`config.mk`:
```
export PLATFORM = asap7
export DESIGN_NAME = imem_loader
export DESIGN_NICKNAME = d
export VERILOG_FILES = /design/src/rtl/imem_loader.sv
export SDC_FILE = /design/constraint.sdc
export NUM_CORES = 1
export LEC_CHECK = 0
export BUFFER_PORTS_ARGS = -buffer_cell BUFx3_ASAP7_75t_R
export CORE_MARGIN = 1
export CORE_UTILIZATION = 55
export CORNER = TC
export CTS_CLUSTER_DIAMETER = 50
export DETAILED_ROUTE_END_ITERATION = 10
export GPL_ROUTABILITY_DRIVEN = 0
export PLACE_DENSITY = 0.78
export SLEW_MARGIN = 20
export SYNTH_ARGS = -nofsm -noshare
export SYNTH_HDL_FRONTEND = slang
export SYNTH_SLANG_ARGS = --single-unit
```
`constraint.sdc`:
```
# times in ps, capacitances in fF
create_clock -name i_clk -period 410 [get_ports i_clk]
set_clock_uncertainty 5 [all_clocks]
set_input_delay 20.5 -clock i_clk [delete_from_list [all_inputs] [get_ports i_clk]]
set_output_delay 20.5 -clock i_clk [all_outputs]
set_load 1 [all_outputs]
```
`src/rtl/imem_loader.sv`:
```
// Boot-time program loader for the single-cycle MIPS core: assembles a byte stream into
// big-endian instruction words, verifies an XOR checksum, then releases the core's PC reset.
module imem_loader #(
  parameter int ADDR_WIDTH = 8,
  parameter int DATA_WIDTH = 32
) (
  input  logic                  i_clk,
  input  logic                  i_rst,
  input  logic                  i_valid,
  input  logic [7:0]            i_byte,
  output logic                  o_ready,
  input  logic                  i_reload,
  output logic                  o_we,
  output logic [ADDR_WIDTH-1:0] o_waddr,
  output logic [DATA_WIDTH-1:0] o_wdata,
  output logic                  o_cpu_rst_n,
  output logic                  o_done,
  output logic                  o_err
);

  typedef enum logic [2:0] {
    S_CNT_HI = 3'd0,
    S_CNT_LO = 3'd1,
    S_DATA   = 3'd2,
    S_CHK    = 3'd3,
    S_DONE   = 3'd4,
    S_ERR    = 3'd5
  } state_t;

  localparam logic [16:0] CAPACITY = 17'd1 << ADDR_WIDTH;

  function automatic logic [7:0] csum_step(input logic [7:0] acc, input logic [7:0] b);
    return acc ^ b;
  endfunction

  state_t                state_q;
  logic [15:0]           cnt_q;
  logic [15:0]           word_q;
  logic [7:0]            csum_q;
  logic [1:0]            bidx_q;
  logic [23:0]           shift_q;
  logic                  we_q;
  logic [ADDR_WIDTH-1:0] waddr_q;
  logic [DATA_WIDTH-1:0] wdata_q;
  logic                  cpu_rst_n_q;
  logic                  done_q;
  logic                  err_q;

  logic                  accept;
  logic [15:0]           n_hdr;

  // Ready is a pure decode of the state register, so it never depends on inputs.
  assign o_ready = (state_q == S_CNT_HI) || (state_q == S_CNT_LO) ||
                   (state_q == S_DATA)   || (state_q == S_CHK);
  assign accept  = i_valid && o_ready;
  assign n_hdr   = {cnt_q[15:8], i_byte};

  assign o_we        = we_q;
  assign o_waddr     = waddr_q;
  assign o_wdata     = wdata_q;
  assign o_cpu_rst_n = cpu_rst_n_q;
  assign o_done      = done_q;
  assign o_err       = err_q;

  // Frame parser FSM with registered write port and status outputs.
  always_ff @(posedge i_clk) begin
    if (i_rst) begin
      state_q     <= S_CNT_HI;
      cnt_q       <= 16'd0;
      word_q      <= 16'd0;
      csum_q      <= 8'd0;
      bidx_q      <= 2'd0;
      shift_q     <= 24'd0;
      we_q        <= 1'b0;
      waddr_q     <= '0;
      wdata_q     <= '0;
      cpu_rst_n_q <= 1'b0;
      done_q      <= 1'b0;
      err_q       <= 1'b0;
    end else begin
      we_q <= 1'b0;
      case (state_q)
        S_CNT_HI: begin
          if (accept) begin
            cnt_q[15:8] <= i_byte;
            csum_q      <= csum_step(csum_q, i_byte);
            state_q     <= S_CNT_LO;
          end
        end
        S_CNT_LO: begin
          if (accept) begin
            cnt_q  <= n_hdr;
            csum_q <= csum_step(csum_q, i_byte);
            if (n_hdr == 16'd0) begin
              state_q <= S_CHK;
            end else if ({1'b0, n_hdr} > CAPACITY) begin
              state_q <= S_ERR;
              err_q   <= 1'b1;
            end else begin
              state_q <= S_DATA;
            end
          end
        end
        S_DATA: begin
          if (accept) begin
            csum_q <= csum_step(csum_q, i_byte);
            bidx_q <= bidx_q + 2'd1;
            if (bidx_q == 2'd3) begin
              we_q    <= 1'b1;
              waddr_q <= word_q[ADDR_WIDTH-1:0];
              wdata_q <= {shift_q, i_byte};
              word_q  <= word_q + 16'd1;
              if ((word_q + 16'd1) == cnt_q) begin
                state_q <= S_CHK;
              end
            end else begin
              shift_q <= {shift_q[15:0], i_byte};
            end
          end
        end
        S_CHK: begin
          // A correct checksum byte makes the running XOR collapse to zero.
          if (accept) begin
            if (csum_step(csum_q, i_byte) == 8'd0) begin
              state_q     <= S_DONE;
              done_q      <= 1'b1;
              cpu_rst_n_q <= 1'b1;
            end else begin
              state_q <= S_ERR;
              err_q   <= 1'b1;
            end
          end
        end
        S_DONE, S_ERR: begin
          if (i_reload) begin
            state_q     <= S_CNT_HI;
            cnt_q       <= 16'd0;
            word_q      <= 16'd0;
            csum_q      <= 8'd0;
            bidx_q      <= 2'd0;
            shift_q     <= 24'd0;
            cpu_rst_n_q <= 1'b0;
            done_q      <= 1'b0;
            err_q       <= 1'b0;
          end
        end
        default: begin
          state_q <= S_CNT_HI;
        end
      endcase
    end
  end

endmodule

```
==> results summary, run 1 <==
The worst-case register-to-register setup slack is between 8 and 9 ps. The first global-routing pass estimated approximately 2.6 mm of wire. The final hold violation count is 0. The static leakage came out at between 0.09 and 0.1 µW.

The hold path depth is 5. Summed over all layers, the global routing overflow is 0. Data on the critical path is required at its endpoint by 472 ps. Wires add up to 1.60 mm. The nature of the critical path startpoint is a register. The width of the die came out at ~14 µm. The core footprint is between 100 and 150 µm². The count of buffering cells on the critical path with inverters included came out at 1. The length in cells of the worst reg-to-reg path came out at 8. The standard-cell row count came out at 44. The number of warning messages in the yosys log is 1. In this run the number of cells on the critical path is 8. The fraction of layout cells with a size suffix above 1 came out at 40.7%. Clock-pin slew was measured on the worst setup and hold paths at 34 ps.

The remaining antenna violation count is 0. The critical path is of the reg2reg type. The area of the die came out at between 200 and 250 µm². Across every metal layer, demand over resource in global routing totals 9.88%. The initial cell density of the core is 56.6%. The post-synth design cell area came out at approximately 82 µm². The relative area change from synthesis to final layout is 12.3%. The final-report max-slew violation count came out at 0. The slowest stage of the critical path is the DFFHQNx2 cell. The M4 layer wire length in the routed design is about 140 µm. The library cell used most frequently in the layout, excluding fill and tap cells, is DFFHQNx1. TritonCTS built the clock tree.

The largest single stage delay on the critical path is 83 ps. The maximum level of the CTS H-tree came out at 3. The share of the synthesized area in the top cell type came out at 40.0%. For this design the ratio of total power to cell area is 7270 mW/mm². In the layout the commonest cells are DFFHQNx1, INVx1, BUFx3, NAND2x1, OA211x2. The maximum operating frequency is 2490 MHz. Among cell families on the critical path, the largest total delay comes from simple AND/OR/NAND/NOR gates. The footprint of the multi-input gates came out at 42.1 µm². IR analysis of the VDD net gives a maximum drop of 0.00225 V.

The worst flop-to-flop path startpoint is word_q[0]$_SDFFE_PP0P_. The number of unique standard cell types used by synthesis is 28. The worst setup path is captured at a register. The routed via count divided by cell count is 7.41. Sequential elements use 40.0% of the synthesized area. The clock drives 112 sinks. The maximum clock path buffer count came out at 2. The number of global-route vias before repair is 5,412.

Registers take 32.7 µm². The flow ran to the end, and the final reports show no timing, DRC or antenna violations. Setup repair after global routing left no endpoint under its margin. The synthesized design contains roughly 110 register bits. Detailed placement ended at an HPWL of 1.06 mm. The post-route fraction of the period consumed by the critical path is ~98%. The number of fillers in the final layout is 753. The violation count after the first detailed-routing iteration is 107. The peak fanout along the critical path came out at 11. For this design the top-level I/O count stands at 57. The total setup violations reported at the end of the flow is 0. The M2 layer wirelength in the final routing is 626 µm. The count of buffers added on input and output ports is 56. The cell count after synthesis is 632.

The total design power came out at ~670 µW. The number of buffers created by CTS came out at 9. The antenna diode instance count is 0.

The average footprint of a synthesized cell came out at about 0.13 µm². The cell repeated most along the worst path is OR5x1. The pin slew with the least headroom to its limit is ~170 ps. The shortest period the worst path allows came out at 401 ps. Dividing the detail-routed wire length by the instance count gives ~2 µm. In the final design database the tool counted 714 nets. The detailed-routed wire length on M3 came out at 786 µm.

The worst slew margin relative to its limit came out at 46.6%. At the later pin of the worst-skew pair, clock insertion delay measures 70 ps. STA puts the critical path data arrival time at 463 ps. The start point of the worst min-delay path is i_byte[0]. Of all cell types, the one taking the most synthesized area is DFFHQNx1. The overall die height came out at ~14 µm. The setup TNS after final layout came out at 0 ps. The detailed-route DRC error count came out at 0. The clock tree root driver cell is BUFx4.

The number of iterations in the first detailed-routing pass came out at 3. For hold timing, the worst endpoint is shift_q[0]$_SDFFE_PP0P_. The via count of the routed design came out at a little under 6,000.

In the post-synthesis netlist, the biggest area contributors are DFFHQNx1, OA211x2, NAND2x1. The maximum number of pins on one net before global-route repair is 81. The endpoint of the worst register-to-register path is state_q[0]$_SDFFE_PP0P_. Walking the worst path, the cells encountered are OR5x1 -> BUFx6f -> XNOR2x2 -> OR5x1 -> OR5x1 -> OR4x1 -> OA31x2 -> OA221x2.

The total nets after synthesis is ~640. The path class of the lowest-slack min-delay path is in2reg. The max-capacitance violation count is 0.
-- registers in the layout, indices dropped and copies added, names as in the netlist --
register,cells
word_q,16
o_we,1
shift_q,24
o_err,1
cnt_q,16
bidx_q,2
csum_q,8
o_wdata,32
state_q,3
o_done,1
o_waddr,8
-- worst reg2reg max path, delay by kind of cell, from the launching register on --
kind,cells,stage delay (ps)
AO/OA/AOI/OAI,2,65
XOR/XNOR,1,32
buffers and inverters,1,25
flip-flops,1,83
AND/OR/NAND/NOR,4,190
-- stage by stage --
step	hold slack, ps	instance area [µm²]	instances	utilization (%)	setup WS [ps]
5_1_grt	0.464	91.7	795	63.5	4.22
4_1_cts	0.266	91.6	794	63.5	9.32
3_5_place_dp	50.1	87.2	745	60.4	16.4
2_1_floorplan	31.2	81.7	632	-	22.4
3_3_place_gp	50.0	87.2	745	60.4	19.9
6_report	2.47	91.7	795	63.5	8.88
-- synthesized netlist by cell type, drive strengths merged --
library cell and number:
AO21 20, XOR2 14, NAND2 57, NAND3 1, BUF 48, AND4 11
OR2 14, OA21 41, AND3 13, AOI21 18, OR3 27, OA31 1
OAI21 4, OAI22 26, OA211 47, OR4 19, DFFHQN 112, AO32 1
INV 75, OA221 2, OR5 5, NOR3 4, AND2 34, AND5 3
XNOR2 10, NOR2 25
-- layout make-up --
| cell class | count | area share, % |
|---|---|---|
| inverter | 75 | 3.59 |
| clock inverter | 6 | 1.00 |
| timing repair buffer | 107 | 9.86 |
| tap | 88 | 2.80 |
| multi-input combinational | 397 | 45.9 |
| sequential | 112 | 35.6 |
| clock buffer | 10 | 1.22 |
-- cell families (layout without fill, tap and decap cells) --
family                 after synthesis  count (layout)  synth area share (%)
flip-flops                         112             112                  40.0
buffers and inverters              123             198                  8.50
AND/OR/NAND/NOR                    213             213                  24.1
AO/OA/AOI/OAI                      160             160                  22.7
XOR/XNOR                            24              24                  4.71
-- layer usage --
metal  track usage [%]  up-vias  part of all wire [%]
M1                   -     2285                     -
M2                22.9     3220                    39
M3                20.1      337                    49
M4                2.00       47                   8.5
M5                3.01        0                   2.9
M6                   0        0                     0
M7                   0        -                     0
-- worst max path at each step --
stage                           start                 endpoint  slack [ps]
2_1_floorplan  word_q[1]$_SDFFE_PP0P_  state_q[0]$_SDFFE_PP0P_          22
3_3_place_gp   word_q[0]$_SDFFE_PP0P_  state_q[0]$_SDFFE_PP0P_          20
3_5_place_dp   word_q[0]$_SDFFE_PP0P_  state_q[0]$_SDFFE_PP0P_          16
4_1_cts        word_q[0]$_SDFFE_PP0P_  state_q[0]$_SDFFE_PP0P_           9
5_1_grt        word_q[0]$_SDFFE_PP0P_  state_q[0]$_SDFFE_PP0P_           4
6_report       word_q[0]$_SDFFE_PP0P_  state_q[0]$_SDFFE_PP0P_           9
-- power breakdown --
group | switching [µW] | total, µW | leakage, µW | internal [µW]
clock | 120 | 181 | 0.00230 | 61.4
sequential | 14.9 | 355 | 0.0247 | 340
combinational | 66.5 | 129 | 0.0658 | 62.9
total | 201 | 666 | 0.0928 | 465
-- timing repair --
item,4_1_cts,5_1_grt
hold endpoints to repair,53,1
setup buffers,0,0
resized for setup,0,1
hold buffers,33,1
endpoints found under the setup margin,0,1
Note: power is estimated with default switching activity, not from simulation.
==> inputs of run 2 (changes only) <==
--- a/config.mk
+++ b/config.mk
@@ -7,12 +7,12 @@
 export LEC_CHECK = 0
 export BUFFER_PORTS_ARGS = -buffer_cell BUFx3_ASAP7_75t_R
 export CORE_MARGIN = 1
-export CORE_UTILIZATION = 55
+export CORE_UTILIZATION = 54
 export CORNER = TC
 export CTS_CLUSTER_DIAMETER = 50
 export DETAILED_ROUTE_END_ITERATION = 10
 export GPL_ROUTABILITY_DRIVEN = 0
-export PLACE_DENSITY = 0.78
+export PLACE_DENSITY = 0.8
 export SLEW_MARGIN = 20
 export SYNTH_ARGS = -nofsm -noshare
 export SYNTH_HDL_FRONTEND = slang
==> constraint.sdc (replaced) <==
# times in ps, capacitances in fF
create_clock -name i_clk -period 352 [get_ports i_clk]
set_clock_uncertainty 5 [all_clocks]
set_input_delay 17.6 -clock i_clk [delete_from_list [all_inputs] [get_ports i_clk]]
set_output_delay 17.6 -clock i_clk [all_outputs]
set_load 1 [all_outputs]
==> run 2 against run 1 <==
Net effect:
- the flow now finishes with violations (setup timing)
- via count increased by 1.4%
- cell count increased by 3.1%
- first-iteration DRC count increased by 45%
- combinational power increased by 19%
- setup slack got worse by 21 ps
- sequential share of layout area decreased by 1.3 points
- clock power increased by 60%
- sequential power increased by 16%
- critical endpoint unchanged
==> results summary, run 2 (synthesis gave the netlist of run 1 again) <==
The portion of total power attributed to combinational logic is 18.0%. The number of standard cells in the final layout excluding fillers is 820. The number of clock buffers added by TritonCTS is 9. The first global-routing pass estimated 2.65 mm of wire.

The endpoint arrival time on the critical path is 427 ps. Traced cell by cell, the critical path runs through OR5x1 -> BUFx6f -> OR4x1 -> OA211x2 -> OR4x1 -> OR4x1 -> OA31x2 -> OA221x2. The remaining global-route overflow came out at 0.

The layout net count came out at 737. Hold is met by a little under 7 ps. The clock insertion delay at the later pin of the skew report came out at 70 ps. The library cell used most frequently in the layout, excluding fill and tap cells, is DFFHQNx1. The post-detailed-placement half-perimeter wirelength came out at 1.10 mm. After clock tree synthesis, the clock-pin slew on the worst setup and hold paths is 36 ps. The instance count after placement with tap cells included came out at 769. The routed via count divided by cell count is 7.28. The net switching power figure came out at 234 µW. The detailed-route DRC error count came out at 0. The shortest period the worst path allows came out at around 360 ps. The initial cell density of the core came out at 54.9%. The flow ran to the end, but the final reports show violations. The layout has between 700 and 800 filler cells. The detail-routed net length per standard cell came out at 1.99 µm.

Net switching is 27.3% of the power. The antenna diode instance count came out at 0. The register area is approximately 33 µm². The first detailed-routing pass took 4 iterations. The tree is rooted in a BUFx4. In this run, post-CTS repair resized a total of 0 instances.

The setup TNS after final layout is -12.4 ps. The total of buffers placed on input and output ports is 56. The die is 14.3 µm tall. The maximum level of the CTS H-tree is 3. The clock net sink count is about 110. The maximum clock path buffer count came out at 2. The via count of the routed design is 5,969. The register with the most flip-flops in the layout has 32 of them.

The setup slack after layout came out at -12.4 ps. Derived from the worst setup path, the maximum achievable clock frequency is 2740 MHz. The path class of the lowest-slack min-delay path is in2reg. The pin slew with the least headroom to its limit is 165 ps. The core footprint is 149 µm².

The width of the die is 14.3 µm. The clock network is responsible for 33.8% of the overall power. The final critical path takes up 104% of the cycle. Relative to the synthesized area, the layout overhead comes to 16.6%.

The peak fanout along the critical path is 6. The launching element of the worst setup path is word_q[1]$_SDFFE_PP0P_. The standard-cell row count came out at 45. Grouping stages by cell kind, the critical path spends the most delay in simple AND/OR/NAND/NOR gates.

The remaining antenna violation count is 0. The internal power consumption is 622 µW. The start point of the worst min-delay path is i_valid.

In the final layout, the multi-input gates occupy 42.1 µm². After detailed routing, the total wire length is ~1.6 mm. The nature of the critical path startpoint is a register.

The final-report max-slew violation count was 0. For this design, the slowest cell found on the critical path is DFFHQNx1. The most numerous cell type found on the critical path is OR4x1. The critical path capture point type is a register. Setup repair after global routing could not meet its margin everywhere.

The detailed router finished its first iteration with 155 violations. The overall track demand over capacity in global routing is 9.72%. The final hold violation count is 0. The fraction of layout cells with a size suffix above 1 is a little over two fifths.

The top cell types in the final layout, fill and taps aside, are DFFHQNx1, BUFx3, INVx1, NAND2x1, OA211x2. The total setup violations reported at the end of the flow came out at 1. The share of power burned in registers came out at 48.2%. The number of global-route vias before repair came to roughly 5,600.

The floorplan step defined a die boundary enclosing ~200 µm². The CTS tree is done. Across the run, the number of max-cap violations was 0. The count of buffering cells on the critical path with inverters included is 1. The setup path with the least slack is of type reg2reg. The analysis attributes to cell leakage a power of 0.0994 µW. In this run the critical register-to-register path is launched from word_q[1]$_SDFFE_PP0P_. The maximum number of pins on one net before global-route repair is 66. The final reports fail on setup timing. The worst setup timing slack at the placement stage came out at -17.8 ps.

The total power per unit cell area is 8990 mW/mm². Across the VDD grid, the largest voltage drop is approximately 0.0027 V. On the worst path, the slowest cell contributes a delay of ~59 ps. The critical path required time is 415 ps. The total design power came out at 857 µW. The worst slew margin relative to its limit is 48.4%. The total I/O pin count came out at 57.
-- run 2: power by group through the flow --
stage | Sequential [µW] | Combinational [µW] | Clock, µW
after floorplan | 427 | 131 | 0
after global placement | 429 | 145 | 0
after detailed placement | 429 | 147 | 0
after CTS | 412 | 153 | 291
after global routing | 413 | 160 | 302
final | 412 | 154 | 290
-- run 2: area by class of cell --
class	count	area share (%)
Clock buffer	13	2.56
Clock inverter	3	1.01
Inverter	75	3.46
Multi-Input combinational cell	397	44.2
Sequential cell	112	34.3
Tap cell	90	2.76
Timing Repair Buffer	130	11.7
-- run 2: final timing paths --
| path | to | slack [ps] | depth (start not counted) |
|---|---|---|---|
| min | csum_q[7]$_SDFFE_PP0P_ | 7 | 4 |
| max reg2reg | state_q[0]$_SDFFE_PP0P_ | -12 | 8 |
| max | state_q[0]$_SDFFE_PP0P_ | -12 | 8 |
| min reg2reg | o_err$_SDFFE_PP0P_ | 63 | 2 |
-- run 2: worst register-to-register path: cells and delay by family (launching register included) --
kind | cells | stage delay [ps]
buffers and inverters | 1 | 23
AO/OA/AOI/OAI | 3 | 102
flip-flops | 1 | 59
AND/OR/NAND/NOR | 4 | 174
-- run 2: per-layer routing --
metal  vias to the layer above  track usage [%]  wire [µm]
M2                        3256             22.2        621
M5                           0             2.79         43
M4                          47             1.89        132
M6                           0                0          0
M1                        2331                -          -
M3                         335             20.2        832
M7                           -                0          0
-- run 2: per-stage QoR --
step                      cell area (µm²)  util (%)
final                                95.3      64.0
after global routing                 95.3      64.0
after CTS                            95.3      64.0
after detailed placement             89.2      59.9
after global placement               89.2      59.9
after floorplan                      81.7         -
-- run 2: what timing repair did --
| item | 4_1_cts | 5_1_grt |
|---|---|---|
| endpoints found under the setup margin | 1 | 1 |
| setup buffers | 6 | 0 |
| hold endpoints to repair | 46 | 0 |
| cloned | 0 | 0 |
| hold buffers | 29 | 0 |
| pin swaps | 8 | 0 |
==> inputs of run 3 (changes only) <==
--- a/config.mk
+++ b/config.mk
@@ -6,7 +6,6 @@
 export NUM_CORES = 1
 export LEC_CHECK = 0
 export BUFFER_PORTS_ARGS = -buffer_cell BUFx3_ASAP7_75t_R
-export CORE_MARGIN = 1
 export CORE_UTILIZATION = 54
 export CORNER = TC
 export CTS_CLUSTER_DIAMETER = 50
==> constraint.sdc (replaced) <==
# times in ps, capacitances in fF
create_clock -name i_clk -period 352 [get_ports i_clk]
set_clock_uncertainty 5 [all_clocks]
set_input_delay 0 -clock i_clk [delete_from_list [all_inputs] [get_ports i_clk]]
set_output_delay 0 -clock i_clk [all_outputs]
set_load 1 [all_outputs]
==> run 3 against run 2 <==
Net effect:
- the flow still finishes with violations (setup timing)
- flip-flop and latch count is the same
- first-iteration DRC count shrank 19%
- critical path depth is the same
- global-route usage grew 0.20 points
- non-clock buffer count grew 13
- core utilization is essentially flat
- total power shrank 6.1%
- critical endpoint unchanged
- largest power group unchanged
- highest routed layer unchanged
==> results summary, run 3 (synthesis gave the netlist of run 1 again) <==
The core footprint is 149 µm². The flow ran to the end, but the final reports show violations. The total overflow left after global routing is 0. The worst setup path is of the reg2reg kind. The critical path required time is 414 ps.

The total I/O pin count is 57. Cells with a size suffix above 1 make up 43.6% of the layout. The clock insertion delay at the later pin of the skew report came out at approximately 71 ps. The M4 layer wire length in the routed design came out at 159 µm. The maximum number of pins on one net before global-route repair came out at 50. The number of cells on the worst reg-to-reg path is 8. The maximum operating frequency is 2700 MHz.

Leaving out fill and tap cells, the most frequent cell in the layout is DFFHQNx1. Once detail routing completed, the nets flagged for antenna violations numbered 0. The clock transition at the registers of the reported paths is 33 ps.

For this run, the post-layout net count is 750. The worst slew margin relative to its limit came out at 54.2%. The final-report max-slew violation count is 0. The tree is rooted in a BUFx4. The overall die height is 14.3 µm. The nature of the critical path startpoint is a register. The maximum level of the CTS H-tree is 3. The maximum clock path buffer count came out at 2. TritonCTS built the clock tree. The max-capacitance violation count is 0. The clock net sink count came out at 112. The final layout contains routed wiring with a total length of 1.65 mm. The net switching power figure is ~230 µW. The portion of total power attributed to combinational logic came out at between 10% and 20%. The static leakage came out at 0.0993 µW. The shortest period the worst path allows is 370 ps. The final hold violation count came out at 0. The cell repeated most along the worst path is OR4x1. The relative area change from synthesis to final layout came out at 16.6%. The number of buffers created by CTS is 9. STA classifies the critical path endpoint as a register. The antenna diode instance count is 0.

Summing over every cut layer, the via total after detailed routing is 5,957. The total of buffers placed on input and output ports came out at 56. The initial cell density of the core came out at 54.9%. The largest vdd supply drop is 0.00325 V. The detailed-routed wire length on M3 came out at 841 µm. The cell with the largest stage delay on the worst path is DFFHQNx1. The standard-cell row count came out at between 40 and 50. The checks that failed: setup timing.

For this block, wires on M2 add up to 612 µm. The register with the most flip-flops in the layout has 32 of them. The floorplan step defined a die boundary enclosing ~200 µm². The total setup violations reported at the end of the flow came out at 1. Data arrives at the worst endpoint at 432 ps. Along the worst path, the maximum fanout reaches 5. The share of power burned in registers is roughly half. The number of iterations in the first detailed-routing pass came out at 4. After detailed routing, the number of remaining DRC violations is 0. The min-delay analysis places its worst path in the category in2reg. The number of global-route vias before repair came out at 5,548. The top cell types in the final layout, fill and taps aside, are DFFHQNx1, BUFx3, INVx1, NAND2x1. The die is 14.3 µm wide. The pin slew with the least headroom to its limit is between 100 and 150 ps. The total power per unit cell area is 8440 mW/mm². The detail-routed net length per standard cell came out at 1.98 µm. The setup TNS after final layout came out at -18.0 ps. Across every metal layer, demand over resource in global routing totals approximately a tenth. After layout, the design draws a total of 804 µW. The routed via count divided by cell count is approximately 7.

The critical path goes through BUFx3 -> OR4x1 -> OR3x1 -> XNOR2x2 -> OR5x1 -> OR4x1 -> OA31x2 -> OA221x2. The internal power consumption is 573 µW. Of the total power, the clock network draws 28.9%. Setup repair after global routing could not meet its margin everywhere. The hold path depth came out at 6. The setup slack after layout is -18.0 ps. The HPWL after detailed placement is 1.12 mm.

The violation count after the first detailed-routing iteration is between 100 and 150. The proportion of total power due to net switching is between 20% and 30%. On the worst path, the slowest cell contributes a delay of 60 ps. The first global-routing pass estimated 2.68 mm of wire. Of the available clock period, the critical path in the final layout requires 105%.
## run 3: layout make-up
class,instances,area [µm²]
inverters,75,3.30
fillers,722,53.7
multi-input cells,397,42.1
clock buffers,12,1.63
clock inverters,4,0.889
flip-flops and latches,112,32.7
repair buffers,143,12.0
well taps,90,2.62
## run 3: what timing repair did
action | CTS | global route
resized for setup | 1 | 0
endpoints found under the hold margin | 56 | 1
endpoints found under the setup margin | 1 | 1
hold buffers | 45 | 1
pin swaps | 7 | 2
setup buffers | 2 | 1
## run 3: worst paths after layout
check	start	endpoint	slack, ps
hold / removal	i_valid	o_done$_SDFFE_PP0P_	2
setup reg to reg	word_q[2]$_SDFFE_PP0P_	state_q[0]$_SDFFE_PP0P_	-18
hold reg to reg	o_err$_SDFFE_PP0P_	o_err$_SDFFE_PP0P_	63
setup / recovery	word_q[2]$_SDFFE_PP0P_	state_q[0]$_SDFFE_PP0P_	-18
## run 3: power by group through the flow
stage | Clock, µW | Combinational [µW] | Sequential (µW)
floorplan | 0 | 131 | 427
global placement | 0 | 145 | 429
detailed placement | 0 | 147 | 429
CTS | 234 | 158 | 412
global route | 243 | 165 | 413
finish | 233 | 159 | 412
## run 3: critical path: cells and delay by family (launching register included)
kind	cells	cell delay, ps
xor gates and xnor gates	1	30
AOI/OAI and AO/OA	2	64
DFF	1	60
and+or+nand+nor	4	180
buffers and inverters	1	27
## run 3: metrics by stage
step | hold WS, ps | worst slack (ps) | area [µm²] | cells | util, %
after CTS | 0.418 | -16.2 | 95.1 | 831 | 63.8
after detailed placement | 30.5 | -23.8 | 89.1 | 768 | 59.8
after global placement | 29.5 | -19.7 | 89.1 | 768 | 59.8
final | 2.44 | -18.0 | 95.2 | 833 | 63.9
after floorplan | 10.7 | -32.8 | 81.7 | 632 | -
after global routing | 0.452 | -23.1 | 95.2 | 833 | 63.9
## run 3: layer usage
metal | global-route usage [%] | part of all wire [%] | vias up
M1 | - | - | 2357
M2 | 22.1 | 37 | 3244
M3 | 20.6 | 51 | 312
M4 | 2.93 | 9.6 | 44
M5 | 2.39 | 2.2 | 0
M6 | 0 | 0 | 0
M7 | 0 | 0 | -
